The PDK used here is IHP SG13G2 with a modified .lib file: the timing, capacitance and power values were changed, while the .lef, .gds and wire RC files are unchanged. All results below are for the modified .lib, and differ from what the original PDK gives.

==> config.mk <==
export PLATFORM = ihp-sg13g2
export DESIGN_NAME = rf_wr_arbiter_flat
export DESIGN_NICKNAME = d
export VERILOG_FILES = /design/src/rtl/cpu19_pkg.sv /design/src/rtl/rf_wr_arbiter_pkg.sv /design/src/rtl/rf_wr_arbiter_if.sv /design/src/rtl/rf_row_decoder.sv /design/src/rtl/rf_wr_arbiter.sv /design/src/flat_wrapper.sv
export SDC_FILE = /design/constraint.sdc
export NUM_CORES = 1
export LEC_CHECK = 0
export ABC_CLOCK_PERIOD_IN_PS = 2900
export BUFFER_PORTS_ARGS = -buffer_cell sg13g2_buf_2
export CORE_ASPECT_RATIO = 1.2
export CORE_MARGIN = 18
export CORE_UTILIZATION = 51
export CTS_BUF_LIST = sg13g2_buf_16
export DETAILED_ROUTE_END_ITERATION = 10
export LIB_FILES = /design/modified/sg13g2_stdcell_typ_1p20V_25C.lib
export PLACE_DENSITY = 0.87
export SETUP_SLACK_MARGIN = 0.02
export SLEW_MARGIN = 20
export SYNTH_ARGS = -nofsm -noshare
export SYNTH_HDL_FRONTEND = slang
export SYNTH_SLANG_ARGS = --single-unit
==> constraint.sdc <==
create_clock -name clk -period 2.9 [get_ports clk]
set_input_delay 0 -clock clk [delete_from_list [all_inputs] [get_ports clk]]
set_output_delay 0 -clock clk [all_outputs]
set_load 0.02 [all_outputs]
==> src/rtl/cpu19_pkg.sv <==
`default_nettype none
// +------------------------------------------------------------------------+
// | Package     : cpu19_pkg                                                |
// | Description : CPU-wide constants shared by the 19-bit datapath blocks: |
// |               register data width, register file geometry and the     |
// |               writeback requester ids.                                 |
// | Revision    : 1.0 - initial release                                    |
// +------------------------------------------------------------------------+
package cpu19_pkg;

    localparam int DATA_W    = 19;
    localparam int RF_ADDR_W = 4;
    localparam int RF_DEPTH  = 16;

    // Writeback requester ids (also the arbitration slot index)
    localparam int REQ_ALU  = 0;
    localparam int REQ_LOAD = 1;
    localparam int REQ_IO   = 2;

endpackage : cpu19_pkg
`default_nettype wire

==> src/rtl/rf_wr_arbiter_pkg.sv <==
`default_nettype none
// +------------------------------------------------------------------------+
// | Package     : rf_wr_arbiter_pkg                                        |
// | Description : Local constants and types of the register-file write     |
// |               arbiter (requester count, pointer width, id type).       |
// | Revision    : 1.0 - initial release                                    |
// +------------------------------------------------------------------------+
package rf_wr_arbiter_pkg;

    // Number of writeback requesters (ALU, load, I/O)
    localparam int RR_NREQ = 3;

    // Round-robin pointer / requester id width. Two bits cover up to three
    // requesters with the wrap arithmetic used in the selector.
    localparam int PTR_W = 2;

    typedef logic [PTR_W-1:0] req_id_t;

endpackage : rf_wr_arbiter_pkg
`default_nettype wire

==> src/rtl/rf_wr_arbiter_if.sv <==
`default_nettype none
// +------------------------------------------------------------------------+
// | Interface   : rf_wr_arbiter_if                                         |
// | Description : Requester-side valid/ready bundle plus the registered    |
// |               register-file write port of rf_wr_arbiter.               |
// |   req_valid/req_addr/req_data : requester i presents a write (packed)  |
// |   req_ready                   : one-hot grant back to the requesters   |
// |   wr_stall                    : register file cannot accept a write    |
// |   wr_en/wr_sel/wr_data/wr_src : registered write towards the RF        |
// |   modport slave  : the arbiter                                          |
// |   modport master : requesters and register file around the arbiter     |
// | Revision    : 1.0 - initial release                                    |
// +------------------------------------------------------------------------+
interface rf_wr_arbiter_if #(
    parameter int DATA_W = cpu19_pkg::DATA_W,
    parameter int ADDR_W = cpu19_pkg::RF_ADDR_W,
    parameter int NREQ   = rf_wr_arbiter_pkg::RR_NREQ
);

    logic [NREQ-1:0]        req_valid;
    logic [NREQ*ADDR_W-1:0] req_addr;
    logic [NREQ*DATA_W-1:0] req_data;
    logic [NREQ-1:0]        req_ready;
    logic                   wr_stall;
    logic                   wr_en;
    logic [2**ADDR_W-1:0]   wr_sel;
    logic [DATA_W-1:0]      wr_data;
    logic [1:0]             wr_src;

    modport slave (
        input  req_valid, req_addr, req_data, wr_stall,
        output req_ready, wr_en, wr_sel, wr_data, wr_src
    );

    modport master (
        output req_valid, req_addr, req_data, wr_stall,
        input  req_ready, wr_en, wr_sel, wr_data, wr_src
    );

endinterface : rf_wr_arbiter_if
`default_nettype wire

==> src/rtl/rf_row_decoder.sv <==
`default_nettype none
// +------------------------------------------------------------------------+
// | Module      : rf_row_decoder                                           |
// | Description : Combinational N-to-2**N one-hot row decoder; address n   |
// |               drives bit n only.                                       |
// |   i_addr : row address                                                  |
// |   o_sel  : one-hot row select                                           |
// | Revision    : 1.0 - initial release                                    |
// +------------------------------------------------------------------------+
module rf_row_decoder #(
    parameter int ADDR_W = 4
) (
    input  wire logic [ADDR_W-1:0]    i_addr,
    output logic      [2**ADDR_W-1:0] o_sel
);

    for (genvar n = 0; n < 2**ADDR_W; n++) begin : g_row
        assign o_sel[n] = (i_addr == ADDR_W'(n));
    end

endmodule : rf_row_decoder
`default_nettype wire

==> src/rtl/rf_wr_arbiter.sv <==
`default_nettype none
// +------------------------------------------------------------------------+
// | Module      : rf_wr_arbiter                                            |
// | Description : Round-robin arbiter for the single register-file write   |
// |               port. Grants one of NREQ writeback requesters per cycle  |
// |               (combinational one-hot req_ready) and registers the      |
// |               winning write with a decoded one-hot row select.         |
// |   clk, rst : clock, synchronous active-high reset                      |
// |   bus      : rf_wr_arbiter_if.slave (requesters + RF write port)       |
// | Build option: RF_R0_ZERO_EN - register 0 is hardwired to zero; writes  |
// |               to address 0 are accepted but never strobe the RF.       |
// | Revision    : 1.0 - initial release                                    |
// +------------------------------------------------------------------------+
module rf_wr_arbiter
    import rf_wr_arbiter_pkg::*;
#(
    parameter int DATA_W = cpu19_pkg::DATA_W,
    parameter int ADDR_W = cpu19_pkg::RF_ADDR_W,
    parameter int NREQ   = RR_NREQ
) (
    input wire logic        clk,
    input wire logic        rst,
    rf_wr_arbiter_if.slave  bus
);

    req_id_t              r_ptr;
    logic                 r_wr_en;
    logic [2**ADDR_W-1:0] r_wr_sel;
    logic [DATA_W-1:0]    r_wr_data;
    req_id_t              r_wr_src;

    logic [NREQ-1:0]      w_grant;
    logic                 w_any;
    req_id_t              w_gidx;
    req_id_t              w_idx;
    logic [ADDR_W-1:0]    w_addr;
    logic [DATA_W-1:0]    w_data;
    logic [2**ADDR_W-1:0] w_dec;
    logic                 w_r0;

    // Search ptr, ptr+1, ... modulo NREQ; the first valid requester wins.
    // The wrap is done as a compare/subtract so everything stays PTR_W wide.
    always_comb begin
        w_grant = '0;
        w_any   = 1'b0;
        w_gidx  = '0;
        w_idx   = '0;
        if (!rst && !bus.wr_stall) begin
            for (int k = 0; k < NREQ; k++) begin
                if (r_ptr >= PTR_W'(NREQ) - PTR_W'(k))
                    w_idx = r_ptr - (PTR_W'(NREQ) - PTR_W'(k));
                else
                    w_idx = r_ptr + PTR_W'(k);
                if (!w_any && bus.req_valid[w_idx]) begin
                    w_any           = 1'b1;
                    w_gidx          = w_idx;
                    w_grant[w_idx]  = 1'b1;
                end
            end
        end
    end

    assign w_addr = bus.req_addr[w_gidx*ADDR_W +: ADDR_W];
    assign w_data = bus.req_data[w_gidx*DATA_W +: DATA_W];

`ifdef RF_R0_ZERO_EN
    assign w_r0 = (w_addr == '0);
`else
    assign w_r0 = 1'b0;
`endif

    rf_row_decoder #(
        .ADDR_W (ADDR_W)
    ) u_row_decoder (
        .i_addr (w_addr),
        .o_sel  (w_dec)
    );

    always_ff @(posedge clk) begin
        if (rst) begin
            r_ptr     <= PTR_W'(cpu19_pkg::REQ_ALU);
            r_wr_en   <= 1'b0;
            r_wr_sel  <= '0;
            r_wr_data <= '0;
            r_wr_src  <= '0;
        end else if (w_any) begin
            r_ptr     <= (w_gidx == PTR_W'(NREQ - 1)) ? '0 : w_gidx + 1'b1;
            // An R0 write still completes the handshake but never reaches
            // the register file when R0 is hardwired.
            r_wr_en   <= !w_r0;
            r_wr_sel  <= w_r0 ? '0 : w_dec;
            r_wr_data <= w_data;
            r_wr_src  <= w_gidx;
        end else begin
            r_wr_en   <= 1'b0;
            r_wr_sel  <= '0;
        end
    end

    assign bus.req_ready = w_grant;
    assign bus.wr_en     = r_wr_en;
    assign bus.wr_sel    = r_wr_sel;
    assign bus.wr_data   = r_wr_data;
    assign bus.wr_src    = r_wr_src;

endmodule : rf_wr_arbiter
`default_nettype wire

==> src/flat_wrapper.sv <==
// flat-port wrapper written by rule: the top's interface ports become plain ports
module rf_wr_arbiter_flat import rf_wr_arbiter_pkg::*;
#(
    parameter int DATA_W = cpu19_pkg::DATA_W,
    parameter int ADDR_W = cpu19_pkg::RF_ADDR_W,
    parameter int NREQ   = RR_NREQ
)
  (clk, rst, bus_req_valid, bus_req_addr, bus_req_data, bus_wr_stall, bus_req_ready, bus_wr_en, bus_wr_sel, bus_wr_data, bus_wr_src);
  rf_wr_arbiter_if #(.DATA_W(DATA_W), .ADDR_W(ADDR_W), .NREQ(NREQ)) bus_i ();
  input wire logic clk;
  input wire logic rst;
  input wire logic [$bits(bus_i.req_valid)-1:0] bus_req_valid;
  input wire logic [$bits(bus_i.req_addr)-1:0] bus_req_addr;
  input wire logic [$bits(bus_i.req_data)-1:0] bus_req_data;
  input wire logic [$bits(bus_i.wr_stall)-1:0] bus_wr_stall;
  output wire logic [$bits(bus_i.req_ready)-1:0] bus_req_ready;
  output wire logic [$bits(bus_i.wr_en)-1:0] bus_wr_en;
  output wire logic [$bits(bus_i.wr_sel)-1:0] bus_wr_sel;
  output wire logic [$bits(bus_i.wr_data)-1:0] bus_wr_data;
  output wire logic [$bits(bus_i.wr_src)-1:0] bus_wr_src;
  assign bus_i.req_valid = bus_req_valid;
  assign bus_i.req_addr = bus_req_addr;
  assign bus_i.req_data = bus_req_data;
  assign bus_i.wr_stall = bus_wr_stall;
  assign bus_req_ready = bus_i.req_ready;
  assign bus_wr_en = bus_i.wr_en;
  assign bus_wr_sel = bus_i.wr_sel;
  assign bus_wr_data = bus_i.wr_data;
  assign bus_wr_src = bus_i.wr_src;
  rf_wr_arbiter #(.DATA_W(DATA_W), .ADDR_W(ADDR_W), .NREQ(NREQ)) u_core (.clk(clk), .rst(rst), .bus(bus_i));
endmodule
==> ihp-sg13g2_excerpts/config.mk <==
# Excerpt of ihp-sg13g2/config.mk
# A value set with ?= is a default, which the design's own settings replace.
export DONT_USE_CELLS += \
sg13g2_lgcp_1 \
sg13g2_sighold \
sg13g2_slgcp_1 \
sg13g2_dfrbp_2
export IO_PLACER_V ?= Metal2
export IO_PLACER_H ?= Metal3
export CORE_MARGIN ?= 17.5
export PLACE_DENSITY ?= 0.65
export MIN_ROUTING_LAYER    ?= Metal2
export MAX_ROUTING_LAYER    ?= Metal5
==> ihp-sg13g2_excerpts/tech.lef <==
# Excerpt of ihp-sg13g2/lef/sg13g2_tech.lef
LAYER Metal1
  TYPE ROUTING ;
  DIRECTION HORIZONTAL ;
  PITCH 0.42 ;
  WIDTH 0.16 ;
END Metal1
LAYER Metal2
  TYPE ROUTING ;
  DIRECTION VERTICAL ;
  PITCH 0.48 ;
  WIDTH 0.20 ;
END Metal2
LAYER Metal3
  TYPE ROUTING ;
  DIRECTION HORIZONTAL ;
  PITCH 0.42 ;
  WIDTH 0.20 ;
END Metal3
LAYER Metal4
  TYPE ROUTING ;
  DIRECTION VERTICAL ;
  PITCH 0.48 ;
  WIDTH 0.20 ;
END Metal4
LAYER Metal5
  TYPE ROUTING ;
  DIRECTION HORIZONTAL ;
  PITCH 0.42 ;
  WIDTH 0.20 ;
END Metal5
# Excerpt of ihp-sg13g2/lef/sg13g2_stdcell.lef
SITE CoreSite
  CLASS CORE ;
  SIZE 0.48 BY 3.78 ;
END CoreSite
==> ihp-sg13g2_excerpts/setRC.tcl <==
# Excerpt of ihp-sg13g2/setRC.tcl
# kohm/um and pF/um, for estimates until the routed wires are extracted.
set_layer_rc -layer Metal2 -resistance 2.53519E-03 -capacitance 1.69121E-04
set_layer_rc -layer Metal3 -resistance 1.54329E-03 -capacitance 1.82832E-04
set_layer_rc -layer Metal4 -resistance 6.31424E-04 -capacitance 1.66454E-04
set_layer_rc -layer Metal5 -resistance 6.84051E-04 -capacitance 8.57431E-05
set_wire_rc -signal -resistance 2.07259E-03 -capacitance 1.73072E-04
set_wire_rc -clock -resistance 2.48603E-03 -capacitance 1.44812E-04
==> ihp-sg13g2_excerpts/modified/cells.lib <==
/* modified .lib (not the original values) */
/* Excerpt of the modified library that the flow read. Cells: for some kinds of gate, the type with
   the most total area after synthesis of the first run. Some cells of the worst setup path after
   layout of the first run are included. Some of that path's arcs have their delay table, with only
   the index points near the path's slews and loads. Where several tables fit an arc's edges, the
   slowest sets its delay; tables that set no delay on this path are left out. The other tables are
   samples, cut to their first index points. Everything else is left out. */
/* /design/modified/sg13g2_stdcell_typ_1p20V_25C.lib (modified) */
library (sg13g2_stdcell_typ_1p20V_25C) {
  delay_model : table_lookup;
  capacitive_load_unit (1,pf);
  leakage_power_unit : "1pW";
  time_unit : "1ns";
  voltage_unit : "1V";
  nom_voltage : 1.2;
  power_lut_template (POWER_7x7ds1) {
    variable_1 : input_transition_time;
    variable_2 : total_output_net_capacitance;
  }
  lu_table_template (TIMING_DELAY_7x7ds1) {
    variable_1 : input_net_transition;
    variable_2 : total_output_net_capacitance;
  }
  power_lut_template (passive_POWER_7x1ds1) {
    variable_1 : input_transition_time;
  }
  cell (sg13g2_a21oi_1) {
    area : 9.072;
    cell_leakage_power : 161.413;
    pin (Y) {
      direction : "output";
      function : "!((A1*A2)+B1)";
      internal_power () {
        related_pin : "B1";
        rise_power (POWER_7x7ds1) {
          index_1 ("0.0186, 0.0966");
          index_2 ("0.001, 0.0234, 0.039");
          values ( \
            "0.00216068, 0.00259179, 0.00255202", \
            "0.00210341, 0.00235201, 0.00239829" \
          );
        }
      }
    }
    pin (A1) {
      direction : "input";
      capacitance : 0.00268239;
    }
    pin (A2) {
      direction : "input";
      capacitance : 0.00271405;
    }
    pin (B1) {
      direction : "input";
      capacitance : 0.00256168;
    }
  }
  cell (sg13g2_a22oi_1) {
    area : 10.8486;
    pin (Y) {
      direction : "output";
      function : "!((A1*A2)+(B1*B2))";
      timing () {
        related_pin : "A2";
        timing_sense : negative_unate;
        timing_type : combinational;
        when : "(A1 * B1)";
        cell_fall (TIMING_DELAY_7x7ds1) {
          index_1 ("0.0186, 0.0966, 0.174");
          index_2 ("0.001, 0.0234");
          values ( \
            "0.0624132, 0.184924", \
            "0.101357, 0.233082", \
            "0.127851, 0.275214" \
          );
        }
      }
    }
    pin (A1) {
      direction : "input";
      capacitance : 0.00276221;
    }
    pin (A2) {
      direction : "input";
      capacitance : 0.00275516;
    }
    pin (B1) {
      direction : "input";
      capacitance : 0.0027037;
    }
    pin (B2) {
      direction : "input";
      capacitance : 0.0026837;
    }
  }
  cell (sg13g2_and3_1) {
    area : 12.7008;
    cell_leakage_power : 212.66;
    pin (X) {
      direction : "output";
      function : "(A*B*C)";
      timing () {
        related_pin : "A";
        timing_sense : positive_unate;
        timing_type : combinational;
        cell_rise (TIMING_DELAY_7x7ds1) {
          index_1 ("0.0186, 0.0966, 0.174");
          index_2 ("0.001, 0.0234, 0.039");
          values ( \
            "0.0809104, 0.148957, 0.188524", \
            "0.10953, 0.178036, 0.217862", \
            "0.130364, 0.200252, 0.240097" \
          );
        }
      }
    }
    pin (A) {
      direction : "input";
      capacitance : 0.00210465;
    }
    pin (B) {
      direction : "input";
      capacitance : 0.00208696;
    }
    pin (C) {
      direction : "input";
      capacitance : 0.00209366;
    }
  }
  cell (sg13g2_buf_1) {
    area : 7.2576;
    cell_leakage_power : 118.039;
    pin (X) {
      direction : "output";
      function : "A";
    }
    pin (A) {
      direction : "input";
      capacitance : 0.00167491;
    }
  }
  cell (sg13g2_dfrbpq_1) {
    area : 48.9888;
    cell_leakage_power : 352.256;
    pin (Q) {
      direction : "output";
      function : "IQ";
      timing () {
        related_pin : "CLK";
        timing_sense : non_unate;
        timing_type : rising_edge;
        cell_rise (TIMING_DELAY_7x7ds1) {
          index_1 ("0.0186, 0.0966");
          index_2 ("0.001, 0.0234, 0.039");
          values ( \
            "0.12505, 0.177245, 0.211898", \
            "0.155106, 0.207762, 0.242507" \
          );
        }
      }
    }
    pin (CLK) {
      direction : "input";
      capacitance : 0.00191108;
      internal_power () {
        rise_power (passive_POWER_7x1ds1) {
          index_1 ("0.0186, 0.0966");
          values ( \
            "0.00872697, 0.0084218" \
          );
        }
      }
    }
    pin (D) {
      direction : "input";
      capacitance : 0.000979538;
    }
    pin (RESET_B) {
      direction : "input";
      capacitance : 0.0035098;
    }
    ff (IQ,IQN) {
      clear : "RESET_B'";
      clocked_on : "CLK";
      next_state : "D";
    }
  }
  cell (sg13g2_dlygate4sd3_1) {
    area : 16.3296;
    pin (X) {
      direction : "output";
      function : "A";
      timing () {
        related_pin : "A";
        timing_sense : positive_unate;
        timing_type : combinational;
        cell_fall (TIMING_DELAY_7x7ds1) {
          index_1 ("0.0186, 0.0966, 0.174");
          index_2 ("0.001, 0.0234");
          values ( \
            "0.376877, 0.458905", \
            "0.422179, 0.504182", \
            "0.460129, 0.542198" \
          );
        }
      }
    }
    pin (A) {
      direction : "input";
      capacitance : 0.00111129;
    }
  }
  cell (sg13g2_inv_1) {
    area : 5.4432;
    cell_leakage_power : 49.7725;
    pin (Y) {
      direction : "output";
      function : "!(A)";
    }
    pin (A) {
      direction : "input";
      capacitance : 0.00220794;
    }
  }
  cell (sg13g2_inv_8) {
    area : 18.144;
    pin (Y) {
      direction : "output";
      function : "!(A)";
      timing () {
        related_pin : "A";
        timing_sense : negative_unate;
        timing_type : combinational;
        cell_rise (TIMING_DELAY_7x7ds1) {
          index_1 ("0.0186, 0.0966");
          index_2 ("0.001, 0.1872");
          values ( \
            "0.019598, 0.101553", \
            "0.0360595, 0.152418" \
          );
        }
      }
    }
    pin (A) {
      direction : "input";
      capacitance : 0.017287;
    }
  }
  cell (sg13g2_nand2b_1) {
    area : 9.072;
    pin (Y) {
      direction : "output";
      function : "!(!A_N*B)";
      timing () {
        related_pin : "A_N";
        timing_sense : positive_unate;
        timing_type : combinational;
        cell_rise (TIMING_DELAY_7x7ds1) {
          index_1 ("0.0186, 0.0966");
          index_2 ("0.001, 0.0234, 0.039");
          values ( \
            "0.0458391, 0.103455, 0.141754", \
            "0.0751882, 0.133307, 0.17177" \
          );
        }
      }
    }
    pin (A_N) {
      direction : "input";
      capacitance : 0.00172648;
    }
    pin (B) {
      direction : "input";
      capacitance : 0.00232953;
    }
  }
  cell (sg13g2_nand3b_1) {
    area : 12.7008;
    cell_leakage_power : 150.667;
    pin (Y) {
      direction : "output";
      function : "!(!A_N*B*C)";
      internal_power () {
        related_pin : "C";
        rise_power (POWER_7x7ds1) {
          index_1 ("0.0186, 0.0966, 0.174");
          index_2 ("0.001, 0.0234");
          values ( \
            "0.00182773, 0.00184045", \
            "0.00167494, 0.00176284", \
            "0.00172409, 0.00171875" \
          );
        }
      }
    }
    pin (A_N) {
      direction : "input";
      capacitance : 0.00171137;
    }
    pin (B) {
      direction : "input";
      capacitance : 0.00228928;
    }
    pin (C) {
      direction : "input";
      capacitance : 0.00230218;
    }
  }
  cell (sg13g2_nor2_1) {
    area : 7.2576;
    pin (Y) {
      direction : "output";
      function : "!(A+B)";
      timing () {
        related_pin : "A";
        timing_sense : negative_unate;
        timing_type : combinational;
        cell_rise (TIMING_DELAY_7x7ds1) {
          index_1 ("0.0186, 0.0966");
          index_2 ("0.001, 0.0234, 0.039");
          values ( \
            "0.04027, 0.166, 0.252188", \
            "0.0629862, 0.195878, 0.282356" \
          );
        }
      }
    }
    pin (A) {
      direction : "input";
      capacitance : 0.0022501;
    }
    pin (B) {
      direction : "input";
      capacitance : 0.0021601;
    }
  }
  cell (sg13g2_nor3_1) {
    area : 9.072;
    cell_leakage_power : 90.3299;
    pin (Y) {
      direction : "output";
      function : "!(A+B+C)";
    }
    pin (A) {
      direction : "input";
      capacitance : 0.00222813;
    }
    pin (B) {
      direction : "input";
      capacitance : 0.00223647;
    }
    pin (C) {
      direction : "input";
      capacitance : 0.00214508;
    }
  }
  cell (sg13g2_o21ai_1) {
    area : 9.072;
    cell_leakage_power : 98.7792;
    pin (Y) {
      direction : "output";
      function : "!((A1+A2)*B1)";
      timing () {
        related_pin : "A1";
        timing_sense : negative_unate;
        timing_type : combinational;
        cell_rise (TIMING_DELAY_7x7ds1) {
          index_1 ("0.0186, 0.0966");
          index_2 ("0.001, 0.0234, 0.039");
          values ( \
            "0.0802098, 0.268352, 0.397181", \
            "0.114418, 0.307238, 0.436406" \
          );
        }
      }
    }
    pin (A1) {
      direction : "input";
      capacitance : 0.0030344;
    }
    pin (A2) {
      direction : "input";
      capacitance : 0.00300654;
    }
    pin (B1) {
      direction : "input";
      capacitance : 0.00288867;
    }
  }
  cell (sg13g2_or2_1) {
    area : 9.072;
    cell_leakage_power : 101.108;
    pin (X) {
      direction : "output";
      function : "(A+B)";
      timing () {
        related_pin : "A";
        timing_sense : positive_unate;
        timing_type : combinational;
        cell_rise (TIMING_DELAY_7x7ds1) {
          index_1 ("0.0186, 0.0966");
          index_2 ("0.001, 0.0234, 0.039");
          values ( \
            "0.0597487, 0.129681, 0.17572", \
            "0.0991422, 0.16963, 0.215725" \
          );
        }
      }
    }
    pin (A) {
      direction : "input";
      capacitance : 0.0017775;
    }
    pin (B) {
      direction : "input";
      capacitance : 0.00165393;
    }
  }
  cell (sg13g2_tiehi) {
    area : 7.2576;
    cell_leakage_power : 49.9368;
    pin (L_HI) {
      direction : "output";
      function : "1";
    }
  }
}
# results with the modified .lib
The excerpt's cells in the synthesized netlist of the first run.
Instances and area: dfrbpq_1 (count 39, total area 1910.6 um2); nand3b_1 (count 20, total area 254.0 um2); a21oi_1 (count 23, total area 208.7 um2); a22oi_1 (count 18, total area 195.3 um2); nand2b_1 (count 21, total area 190.5 um2); buf_1 (count 12, total area 87.1 um2); nor3_1 (count 9, total area 81.6 um2); nor2_1 (count 10, total area 72.6 um2); o21ai_1 (count 5, total area 45.4 um2); inv_1 (count 8, total area 43.5 um2); and3_1 (count 3, total area 38.1 um2); or2_1 (count 3, total area 27.2 um2); inv_8 (count 1, total area 18.1 um2); tiehi (count 1, total area 7.3 um2); types not in the excerpt (14) (count 60, total area 622.3 um2); total (count 233, total area 3802.3 um2).

Slew, load and delay along the final worst setup path of the first run. Extracted parasitics: loads include the wires, and delays are computed at the effective capacitance, not at the whole load.

Path kind: input-to-reg. Input arrival: 0.0000 ns.

Arc by arc: dlygate4sd3_1 (arc A -> X, transitions fall -> fall, input wire delay 0.0000 ns, input transition 0.0000 ns, output load 0.0053 pF, cell delay 0.3818 ns, arrival at the output 0.3818 ns); buf_2 (arc A -> X, transitions fall -> fall, input wire delay 0.0001 ns, input transition 0.0454 ns, output load 0.0172 pF, cell delay 0.1001 ns, arrival at the output 0.4820 ns); nor2_1 (arc A -> Y, transitions fall -> rise, input wire delay 0.0003 ns, input transition 0.0408 ns, output load 0.0208 pF, cell delay 0.1595 ns, arrival at the output 0.6418 ns); nand2_1 (arc B -> Y, transitions rise -> fall, input wire delay 0.0000 ns, input transition 0.1771 ns, output load 0.0032 pF, cell delay 0.0761 ns, arrival at the output 0.7179 ns); a21o_2 (arc B1 -> X, transitions fall -> fall, input wire delay 0.0000 ns, input transition 0.0430 ns, output load 0.0299 pF, cell delay 0.2260 ns, arrival at the output 0.9440 ns); inv_8 (arc A -> Y, transitions fall -> rise, input wire delay 0.0002 ns, input transition 0.0914 ns, output load 0.0198 pF, cell delay 0.0464 ns, arrival at the output 0.9906 ns); buf_1 (arc A -> X, transitions rise -> rise, input wire delay 0.0002 ns, input transition 0.0360 ns, output load 0.0250 pF, cell delay 0.1336 ns, arrival at the output 1.1243 ns); buf_1 (arc A -> X, transitions rise -> rise, input wire delay 0.0002 ns, input transition 0.1135 ns, output load 0.0251 pF, cell delay 0.1664 ns, arrival at the output 1.2909 ns); buf_1 (arc A -> X, transitions rise -> rise, input wire delay 0.0003 ns, input transition 0.1141 ns, output load 0.0208 pF, cell delay 0.1535 ns, arrival at the output 1.4447 ns); a22oi_1 (arc A2 -> Y, transitions rise -> fall, input wire delay 0.0002 ns, input transition 0.0973 ns, output load 0.0043 pF, cell delay 0.1210 ns, arrival at the output 1.5658 ns); a21oi_1 (arc A2 -> Y, transitions fall -> rise, input wire delay 0.0000 ns, input transition 0.0873 ns, output load 0.0040 pF, cell delay 0.1262 ns, arrival at the output 1.6921 ns); nand2b_1 (arc A_N -> Y, transitions rise -> rise, input wire delay 0.0000 ns, input transition 0.0882 ns, output load 0.0024 pF, cell delay 0.0758 ns, arrival at the output 1.7679 ns).

Arrival: 1.7679 ns. Data required time: 2.9584 ns. Slack: 1.1905 ns.

# results with the modified .lib
==> results of run 1 <==
-- where the power goes --
group | internal [mW] | switching (mW)
combinational | 0.0676 | 0.0749
sequential | 0.602 | 0.00695
clock | 0.482 | 0.130
-- layout by cell type (no fill, tap or decap), types with 2 or more instances in the layout --
cell / synthesis / final
nand2b_1: 21 / 21
nor3_1: 9 / 9
a22oi_1: 18 / 18
nor4_2: 2 / 2
nand2_1: 25 / 25
a21oi_1: 23 / 23
inv_1: 8 / 9
nand4_1: 2 / 2
or2_1: 3 / 3
and3_1: 3 / 3
o21ai_1: 5 / 5
buf_16: 0 / 9
tiehi: 1 / 39
nand3b_1: 20 / 20
and2_1: 3 / 3
a221oi_1: 6 / 6
nand3_1: 6 / 6
buf_2: 2 / 115
buf_1: 12 / 18
dfrbpq_1: 39 / 39
nor2_1: 10 / 10
a21o_1: 8 / 8
-- worst max-delay path: stages --
cell,delay (ns)
dlygate4sd3_1,0.38
buf_2,0.10
nor2_1,0.16
nand2_1,0.08
a21o_2,0.23
inv_8,0.05
buf_1,0.13
buf_1,0.17
buf_1,0.15
a22oi_1,0.12
a21oi_1,0.13
nand2b_1,0.08
-- layout make-up --
| cell class | instances | area share [%] |
|---|---|---|
| Inverter | 9 | 1.11 |
| Tie cell | 39 | 5.10 |
| Timing Repair Buffer | 134 | 21.4 |
| Multi-Input combinational cell | 169 | 30.5 |
| Clock buffer | 9 | 7.35 |
| Sequential cell | 39 | 34.4 |
| Clock inverter | 1 | 0.0980 |
-- kinds of logic after synthesis --
logic type	Yosys count	synth area share [%]
DFF	39	50.2
buffers and inverters	24	5.01
and+or+nand+nor	108	27.4
AOI/OAI and AO/OA	61	17.2
other	1	0.191
-- stage by stage --
step / power (mW) / cell area (um^2) / instances
2_1_floorplan: 0.678 / 4080 / 271
3_3_place_gp: 0.749 / 5120 / 389
3_5_place_dp: 0.752 / 5120 / 389
4_1_cts: 1.37 / 5550 / 400
5_1_grt: 1.41 / 5550 / 400
6_report: 1.36 / 5550 / 400
-- how the worst min path moves through the flow --
stage	slack, ns	cells after the start	endpoint
final	0.06	3	u_core.bus.wr_data[4]$_SDFFE_PP0P_
after floorplan	0.1	1	bus_req_ready[0]
after global placement	0.14	2	u_core.r_ptr[0]$_SDFFE_PP0P_
after global routing	0.06	3	u_core.bus.wr_data[4]$_SDFFE_PP0P_
after CTS	0.06	3	u_core.bus.wr_data[4]$_SDFFE_PP0P_
after detailed placement	0.15	2	u_core.r_ptr[0]$_SDFFE_PP0P_
-- state kept, by name, indices dropped and copies added, names as in the netlist --
register / count
u_core.r_ptr: 2
u_core.bus.wr_sel: 16
u_core.bus.wr_en: 1
u_core.bus.wr_src: 1
u_core.bus.wr_data: 19
-- what timing repair did --
action / 4_1_cts / 5_1_grt
hold buffers: 1 / 0
gates resized for setup: 0 / 0
endpoints found under the hold margin: 1 / 0
-- routing by layer --
metal	vias to the layer above	track usage (%)	share of wire [%]
Metal4	2	0.391	6.0
Metal1	1152	-	-
Metal3	106	13.9	44
Metal2	973	22.8	50
Metal5	-	0	0.030
==> impl_metrics.yaml, run 1 <==
run_status:
  outcome: "finished, final reports clean"
critical_path:
  rr_endpoint: "u_core.bus.wr_data[0]$_SDFFE_PP0P_"
  required_ns: 2.96
  critPathLaunch: "rst"
  rr_worst_depth: 10
  r2r_start: "u_core.r_ptr[1]$_SDFFE_PP0P_"
  rrSetupSlack_ns: 1.31
  endpoint: "u_core.bus.wr_data[0]$_SDFFE_PP0P_"
  path_max_fanout: 7
  cp.arrival_ns: 1.77
  worst_setup_path_start_kind: "input pin"
  path_class: "in -> reg"
  critPathCaptureType: "register"
pwr:
  ir_drop_v: 0.00483
  p_per_area_nw_per_um2: 245
  p_leak_nw: 126
sta:
  setup_tns_ns: 0
  drv_fanout: 0
  final_max_slew_viol_count: 0
  timing.final.crit_period_ns: 1.71
  worstMarginPinSlew_ns: 0.269
  period_share_pct: 58.9
  skew_ns: 0.00161
  rsz0062_at_grt: "false"
  max_freq_ghz: 0.585
  timing.hold.ws_ns: 0.0589
  setup_slack_ns: 1.19
  max-slew-margin-rel_pct: 89.3
  hold_viol: 0
  finalSetupViolCount: 0
clocking:
  numCtsBuffers: 9
  cts_tree: "built"
  root_buffer: "buf_16"
  clk_path_buf_depth: 2
  cts_setup_buffers: 0
  clk_pin_slew_ns: 0.02
  cts_sinks: 39
  htree_levels: 3
  clock_latency_ns: 0.15
synth:
  synth_top_area_share_pct: 50.2
  synth.avg_cell_area_um2: 16.3
  synth_most_common_cell: "dfrbpq_1"
  yosys_register_bits: 39
  synthTopCellsByCount: "39 x dfrbpq_1, 25 x nand2_1, 23 x a21oi_1"
  syn_inst: 233
  ys_types: 28
  netlist_area_um2: 3800
  yosys_warnings: 1
  synthFlopType: "dfrbpq_1"
  synth_area_leader_cell: "dfrbpq_1"
  netlist_top_cells_area: "dfrbpq_1 50%, nand3b_1 6.7%, a21oi_1 5.5%"
  yosysSeqAreaShare_pct: 50.2
floorplan:
  die_h_um: 131
  dieArea_um2: 15000
  die_x_um: 115
  tap-cell-count: 0
  io_pins: 116
  row_count: 24
  start_util_pct: 53.6
  design.core.area_um2: 7100
routing:
  via_per_inst: 5.58
  wl_metal3_um: 4350
  drtIter0Drc: 144
  wl_metal2_um: 5010
  totalWireLength_um: 9960
  wire_per_inst_um: 24.9
  drc: 0
  metal4WireLength_um: 599
  ant_nets: 0
  vias: 2233
  drt_first_pass_iters: 4
global_routing:
  grt_overflow: 0
  grt_pass1_vias: 2273
  grt_max_degree: 9
  grt_usage_pct: 9.07
  grt_pass1_wl_um: 15000
  antenna_found_initial: 0
hold_path:
  holdCritStartpoint: "bus_req_data[42]"
  hold_path_class: "in -> reg"
placed_design:
  post-dp-hpwl_um: 8370
  post-place-ws_ns: 1.33
  portBuffers: 115
  gp_congestion: 0.581
run:
  drv_cap: 0
final_layout:
  seq_area_um2: 1910
  fin_util_pct: 78.2
  drive_above_1_share_pct: 32.5
  multi_input_area_um2: 1690
  nFillCells: 327
  area_growth_pct: 46.0
  final_net_count: 476
  num_antenna_cells: 0
(Power assumes the default switching activity.)
==> run 2, diff against run 1 <==
--- a/config.mk
+++ b/config.mk
@@ -5,15 +5,16 @@
 export SDC_FILE = /design/constraint.sdc
 export NUM_CORES = 1
 export LEC_CHECK = 0
-export ABC_CLOCK_PERIOD_IN_PS = 2900
+export ABC_AREA = 1
+export ABC_CLOCK_PERIOD_IN_PS = 1800
 export BUFFER_PORTS_ARGS = -buffer_cell sg13g2_buf_2
 export CORE_ASPECT_RATIO = 1.2
 export CORE_MARGIN = 18
-export CORE_UTILIZATION = 51
+export CORE_UTILIZATION = 49
 export CTS_BUF_LIST = sg13g2_buf_16
 export DETAILED_ROUTE_END_ITERATION = 10
 export LIB_FILES = /design/modified/sg13g2_stdcell_typ_1p20V_25C.lib
-export PLACE_DENSITY = 0.87
+export PLACE_DENSITY = 0.82
 export SETUP_SLACK_MARGIN = 0.02
 export SLEW_MARGIN = 20
 export SYNTH_ARGS = -nofsm -noshare
==> constraint.sdc (replaced) <==
create_clock -name clk -period 1.8 [get_ports clk]
set_input_delay 0 -clock clk [delete_from_list [all_inputs] [get_ports clk]]
set_output_delay 0 -clock clk [all_outputs]
set_load 0.02 [all_outputs]
# results with the modified .lib
==> run 2 against run 1 <==
  * Clock-buffer cell count unchanged
  * Final cell count increased by 21%
  * Hold slack better by 0.0089 ns
  * Flip-flop and latch count stayed put
  * Core utilization fell by 6.0 points
  * Global-route usage is 0.29 points lower
  * Critical path depth is 2 lower
  * Sequential share of layout area is 2.5 points lower
  * Register-to-register slack lost 0.98 ns
  * Worst setup slack worse by 0.96 ns
  * Combinational power grew to 2.7 times the previous value
  * Critical path type unchanged
  * Largest cell class is now multi-input combinational cells
  * Highest routed layer is now Metal4
==> impl_metrics.yaml, run 2 <==
run_status:
  outcome: "finished, final reports clean"
routing:
  totalWireLength_um: 10400
  via_per_inst: 4.95
  vias: 2395
  wire_per_inst_um: 21.5
  drc: 0
  ant_nets: 0
  drt_first_pass_iters: 4
  drtIter0Drc: 151
  routed.top_layer: "Metal4"
  metal4WireLength_um: 301
  wl_metal3_um: 3920
  wl_metal2_um: 6200
final_layout:
  final_common_cell: "buf_2"
  multi_input_area_um2: 1990
  num_antenna_cells: 0
  drive_above_1_share_pct: 28.9
  final_net_count: 560
  area_growth_pct: 41.6
  fin_area_um2: 6000
  nFillCells: 426
  seq_area_um2: 1910
  layout_common_cells: "115 x buf_2, 48 x nand2_1, 40 x nand2b_1"
  fin_util_pct: 72.2
  largest_register_ffs: 19
synth:
  synthFlopType: "dfrbpq_1"
  yosysSeqAreaShare_pct: 45.1
  syn_inst: 314
  synthTopCellsByCount: "48 x nand2_1, 40 x nand2b_1, 39 x dfrbpq_1, 39 x nor2_1, 36 x a21oi_1"
  synth_area_leader_cell: "dfrbpq_1"
  yosys_register_bits: 39
  netlist_top_cells_area: "dfrbpq_1 45%, nand2b_1 8.6%, nand2_1 8.2%"
  netlist_area_um2: 4230
  ys_types: 20
  synth_most_common_cell: "nand2_1"
  synth.avg_cell_area_um2: 13.5
  yosys_warnings: 1
  synth_top_area_share_pct: 45.1
floorplan:
  start_util_pct: 51.0
  row_count: 26
  tap-cell-count: 0
  dieArea_um2: 16700
  die_x_um: 121
  io_pins: 116
  die_h_um: 138
  design.core.area_um2: 8300
clocking:
  clock_latency_ns: 0.16
  clk_path_buf_depth: 2
  cts_sinks: 39
  root_buffer: "buf_16"
  cts_tree: "built"
  cts_setup_buffers: 0
  clk_pin_slew_ns: 0.02
  htree_levels: 3
  numCtsBuffers: 9
placed_design:
  portBuffers: 115
  dpl_cell_area_um2: 5560
  post-dp-hpwl_um: 8800
  gp_congestion: 0.574
sta:
  drv_fanout: 0
  final_max_slew_viol_count: 0
  max_freq_ghz: 0.636
  rsz0062_at_grt: "false"
  setup_tns_ns: 0
  finalSetupViolCount: 0
  skew_ns: 0.00664
  timing.hold.ws_ns: 0.0678
  period_share_pct: 87.4
  timing.final.crit_period_ns: 1.57
  max-slew-margin-rel_pct: 91.0
  hold_viol: 0
  worstMarginPinSlew_ns: 0.226
critical_path:
  crit_path_cell_trace: "dlygate4sd3_1 -> buf_2 -> nor2_1 -> nor2b_2 -> buf_1 -> buf_1 -> buf_1 -> a21oi_1 -> nand2b_1 -> inv_1"
  max_stage_delay_ns: 0.38
  worst_path_most_repeated_cell: "buf_1"
  critPathCaptureType: "register"
  path_class: "in -> reg"
  cp.arrival_ns: 1.64
  path_max_fanout: 8
  required_ns: 1.86
  cpMaxStageDelayCell: "dlygate4sd3_1"
  worst_setup_path_start_kind: "input pin"
global_routing:
  grt_overflow: 0
  grt_usage_pct: 8.78
  grt_pass1_vias: 2397
  grt_pass1_wl_um: 15900
  grt_max_degree: 9
  antenna_found_initial: 0
hold_path:
  hold_path_class: "in -> reg"
pwr:
  p_per_area_nw_per_um2: 400
  design_power_total_mw: 2.40
  ir_drop_v: 0.00376
  p_leak_nw: 169
run:
  drv_cap: 0
run 2: changes by cell type in the layout (fill, tap and decap cells not counted), moves of 7 or more:
cell | previous run | this run
nor3_1 | 9 | 2
a21o_1 | 8 | 0
nand2b_1 | 21 | 40
nand3_1 | 6 | 29
nor2_1 | 10 | 39
a22oi_1 | 18 | 0
nand2_1 | 25 | 48
a21oi_1 | 23 | 36
inv_1 | 9 | 28
run 2: logic make-up (layout without fill, tap and decap cells):
family                 Yosys count  after routing  share of synthesized area (%)
buffers and inverters           47            179                           7.80
DFF                             39             39                           45.1
AOI/OAI and AO/OA               36             36                           7.71
other                            1             39                          0.171
and+or+nand+nor                191            191                           39.2
run 2: per-layer routing:
layer | vias to the layer above | track usage (%)
Metal1 | 1326 | -
Metal2 | 1016 | 24.5
Metal3 | 53 | 11.8
Metal4 | 0 | 0
Metal5 | - | 0
run 2: stage by stage:
stage | worst slack, ns | std cells
final | 0.227 | 484
after global routing | 0.0674 | 484
after CTS | 0.190 | 484
after detailed placement | 0.318 | 473
after global placement | 0.384 | 473
after floorplan | 0.607 | 352
run 2: timing repair:
item / CTS / global route
endpoints found under the setup margin: 0 / 6
resized for setup: 0 / 1
endpoints found under the hold margin: 2 / 0
hold buffers: 1 / 0
run 2: final cells by class:
| class | count | area share [%] |
|---|---|---|
| Multi-Input combinational cell | 227 | 33.2 |
| Sequential cell | 39 | 31.9 |
| Timing Repair Buffer | 138 | 20.3 |
| Clock buffer | 9 | 6.81 |
| Tie cell | 39 | 4.72 |
| Inverter | 31 | 3.00 |
| Clock inverter | 1 | 0.0908 |
run 2: path summary, 6_finish.rpt:
kind	from	slack [ns]	cells after the start	to
worst max register to register	u_core.r_ptr[1]$_SDFFE_PP0P_	0.33	15	u_core.bus.wr_data[13]$_SDFFE_PP0P_
worst min-delay path	bus_req_data[41]	0.07	4	u_core.bus.wr_data[3]$_SDFFE_PP0P_
worst max-delay path	rst	0.23	10	u_core.bus.wr_data[11]$_SDFFE_PP0P_
worst min register to register	u_core.bus.wr_data[3]$_SDFFE_PP0P_	0.23	2	u_core.bus.wr_data[3]$_SDFFE_PP0P_
run 2: critical path: cells and delay by family:
family                 cells  cell delay (ns)
buffers and inverters      6             1.08
and+or+nand+nor            3             0.49
AOI/OAI and AO/OA          1             0.06
run 2: report_power, final:
part / internal (mW) / switching, mW
Clock: 0.776 / 0.214
Sequential: 0.999 / 0.0224
Combinational: 0.167 / 0.219
Total: 1.94 / 0.455
==> run 3, diff against run 2 <==
--- a/config.mk
+++ b/config.mk
@@ -5,16 +5,15 @@
 export SDC_FILE = /design/constraint.sdc
 export NUM_CORES = 1
 export LEC_CHECK = 0
-export ABC_AREA = 1
 export ABC_CLOCK_PERIOD_IN_PS = 1800
 export BUFFER_PORTS_ARGS = -buffer_cell sg13g2_buf_2
 export CORE_ASPECT_RATIO = 1.2
 export CORE_MARGIN = 18
-export CORE_UTILIZATION = 49
+export CORE_UTILIZATION = 47
 export CTS_BUF_LIST = sg13g2_buf_16
 export DETAILED_ROUTE_END_ITERATION = 10
 export LIB_FILES = /design/modified/sg13g2_stdcell_typ_1p20V_25C.lib
-export PLACE_DENSITY = 0.82
+export PLACE_DENSITY = 0.81
 export SETUP_SLACK_MARGIN = 0.02
 export SLEW_MARGIN = 20
 export SYNTH_ARGS = -nofsm -noshare
# results with the modified .lib
==> run 3 against run 2 <==
  * Hold slack got worse by 0.039 ns
  * Die area fell by 4.6%
  * Power fell by 7.8%
  * Core utilization fell by 0.32 points
  * Sequential share of layout area rose by 2.6 points
==> impl_metrics.yaml, run 3 (same netlist as run 1, synthesis figures left out) <==
clocking:
  cts_tree: "built"
  cts_resized: 0
  cts_sinks: 39
  clk_pin_slew_ns: 0.02
  clock_latency_ns: 0.16
  cts_hold_buf: 0
  cts_setup_buffers: 0
  clk_path_buf_depth: 2
  htree_levels: 3
  numCtsBuffers: 9
  root_buffer: "buf_16"
sta:
  max-slew-margin-rel_pct: 90.2
  skew_ns: 0.00331
  hold_viol: 0
  period_share_pct: 85.1
  final_max_slew_viol_count: 0
  worstMarginPinSlew_ns: 0.245
  max_freq_ghz: 0.653
  drv_fanout: 0
  setup_tns_ns: 0
  rsz0062_at_grt: "false"
  finalSetupViolCount: 0
  timing.final.crit_period_ns: 1.53
placed_design:
  portBuffers: 115
  dpl_cell_area_um2: 5130
  gp_congestion: 0.631
  post-dp-hpwl_um: 8320
  dpl.cell_count: 390
hold_path:
  hold_path_class: "in -> reg"
  holdCritStartpoint: "rst"
  min_to: "u_core.r_ptr[0]$_SDFFE_PP0P_"
  holdPathStages: 2
critical_path:
  rr_endpoint: "u_core.bus.wr_sel[11]$_SDFF_PP0_"
  worst_setup_path_start_kind: "register"
  rr_worst_depth: 8
  r2r_start: "u_core.r_ptr[1]$_SDFFE_PP0P_"
  required_ns: 1.85
  path_max_fanout: 8
  critPathCaptureType: "register"
  path_class: "reg -> reg"
  rrSetupSlack_ns: 0.27
  cp.arrival_ns: 1.58
final_layout:
  layout_common_cells: "115 x buf_2, 39 x dfrbpq_1, 39 x tiehi, 25 x nand2_1, 23 x a21oi_1"
  seq_area_um2: 1910
  largest_register_ffs: 19
  multi_input_area_um2: 1690
  num_antenna_cells: 0
  nFillCells: 384
  final_net_count: 476
  fin_area_um2: 5540
  area_growth_pct: 45.8
  final_common_cell: "buf_2"
  drive_above_1_share_pct: 32.5
  instances_no_fill: 400
global_routing:
  grt_max_degree: 9
  grt_usage_pct: 9.03
  grt_overflow: 0
  grt_pass1_vias: 2203
  antenna_found_initial: 0
  grt_pass1_wl_um: 15400
run_status:
  outcome: "finished, final reports clean"
floorplan:
  io_pins: 116
  row_count: 25
  dieArea_um2: 15900
  tap-cell-count: 0
  die_h_um: 135
  design.core.area_um2: 7710
  start_util_pct: 49.3
  die_x_um: 118
routing:
  wire_per_inst_um: 25.6
  drc: 0
  ant_nets: 0
  vias: 2236
  drt_first_pass_iters: 4
  via_per_inst: 5.59
  totalWireLength_um: 10200
  drtIter0Drc: 146
pwr:
  clkPwrFrac_pct: 45.3
  pwr-share-seq_pct: 44.4
  switching_share_pct: 16.1
  ir_drop_v: 0.00474
  p_leak_nw: 158
  power.internal_mw: 1.85
  power_frac_comb_pct: 10.3
  p_sw_mw: 0.356
  p_per_area_nw_per_um2: 398
run:
  drv_cap: 0
[run 3: changes by cell type in the layout (fill, tap and decap cells not counted), moves of 6 or more]
cell	delta
nand2b_1	-19
a221oi_1	+6
a22oi_1	+18
nand3_1	-23
nor3_1	+7
inv_1	-19
a21o_1	+8
nand2_2	-6
a21oi_1	-13
nand2_1	-23
nor2_1	-29
[run 3: layout make-up]
| cell class | count | share of cell area, % |
|---|---|---|
| Sequential cell | 39 | 34.5 |
| Multi-Input combinational cell | 169 | 30.6 |
| Timing Repair Buffer | 134 | 21.3 |
| Clock buffer | 9 | 7.36 |
| Tie cell | 39 | 5.10 |
| Inverter | 9 | 1.11 |
| Clock inverter | 1 | 0.0982 |
[run 3: worst max-delay path, cell delays in order (launching register included)]
cell,delay [ns]
dfrbpq_1,0.17
nand2b_2,0.11
a21o_1,0.16
a21o_2,0.25
inv_8,0.04
buf_1,0.15
a21o_1,0.21
a21oi_1,0.19
nor4_2,0.15
[run 3: metrics by stage]
step | setup WS [ns] | power (mW) | hold slack, ns | utilization [%]
6_report | 0.268 | 2.21 | 0.0287 | 71.9
5_1_grt | 0.140 | 2.29 | 0.0171 | 71.9
4_1_cts | 0.295 | 2.23 | 0.0119 | 71.9
3_5_place_dp | 0.310 | 1.21 | 0.184 | 66.5
3_3_place_gp | 0.404 | 1.21 | 0.177 | 66.5
2_1_floorplan | 0.617 | 1.09 | 0.0985 | -
[run 3: power groups by stage]
stage / logic, mW / clock network [mW] / registers (mW)
floorplan: 0.0850 / 0 / 1.01
global placement: 0.222 / 0 / 0.985
detailed placement: 0.225 / 0 / 0.987
CTS: 0.227 / 1.02 / 0.981
global route: 0.251 / 1.05 / 0.984
finish: 0.229 / 1.00 / 0.981
[run 3: per-layer routing]
layer | wire [um] | global-route usage, % | part of all wire (%)
Metal2 | 5420 | 23.8 | 53
Metal3 | 4450 | 13.6 | 44
Metal4 | 356 | 0.0610 | 3.5
Metal5 | 0 | 0 | 0
[run 3: how the worst max path moves through the flow]
stage	start	cells after the start	to	slack [ns]
6_report	u_core.r_ptr[1]$_SDFFE_PP0P_	8	u_core.bus.wr_sel[11]$_SDFF_PP0_	0.27
5_1_grt	u_core.r_ptr[1]$_SDFFE_PP0P_	8	u_core.bus.wr_sel[15]$_SDFF_PP0_	0.14
4_1_cts	u_core.r_ptr[1]$_SDFFE_PP0P_	8	u_core.bus.wr_sel[11]$_SDFF_PP0_	0.29
3_5_place_dp	u_core.r_ptr[1]$_SDFFE_PP0P_	8	u_core.bus.wr_sel[11]$_SDFF_PP0_	0.31
3_3_place_gp	u_core.r_ptr[1]$_SDFFE_PP0P_	8	u_core.bus.wr_sel[11]$_SDFF_PP0_	0.40
2_1_floorplan	u_core.r_ptr[1]$_SDFFE_PP0P_	7	u_core.bus.wr_sel[15]$_SDFF_PP0_	0.62
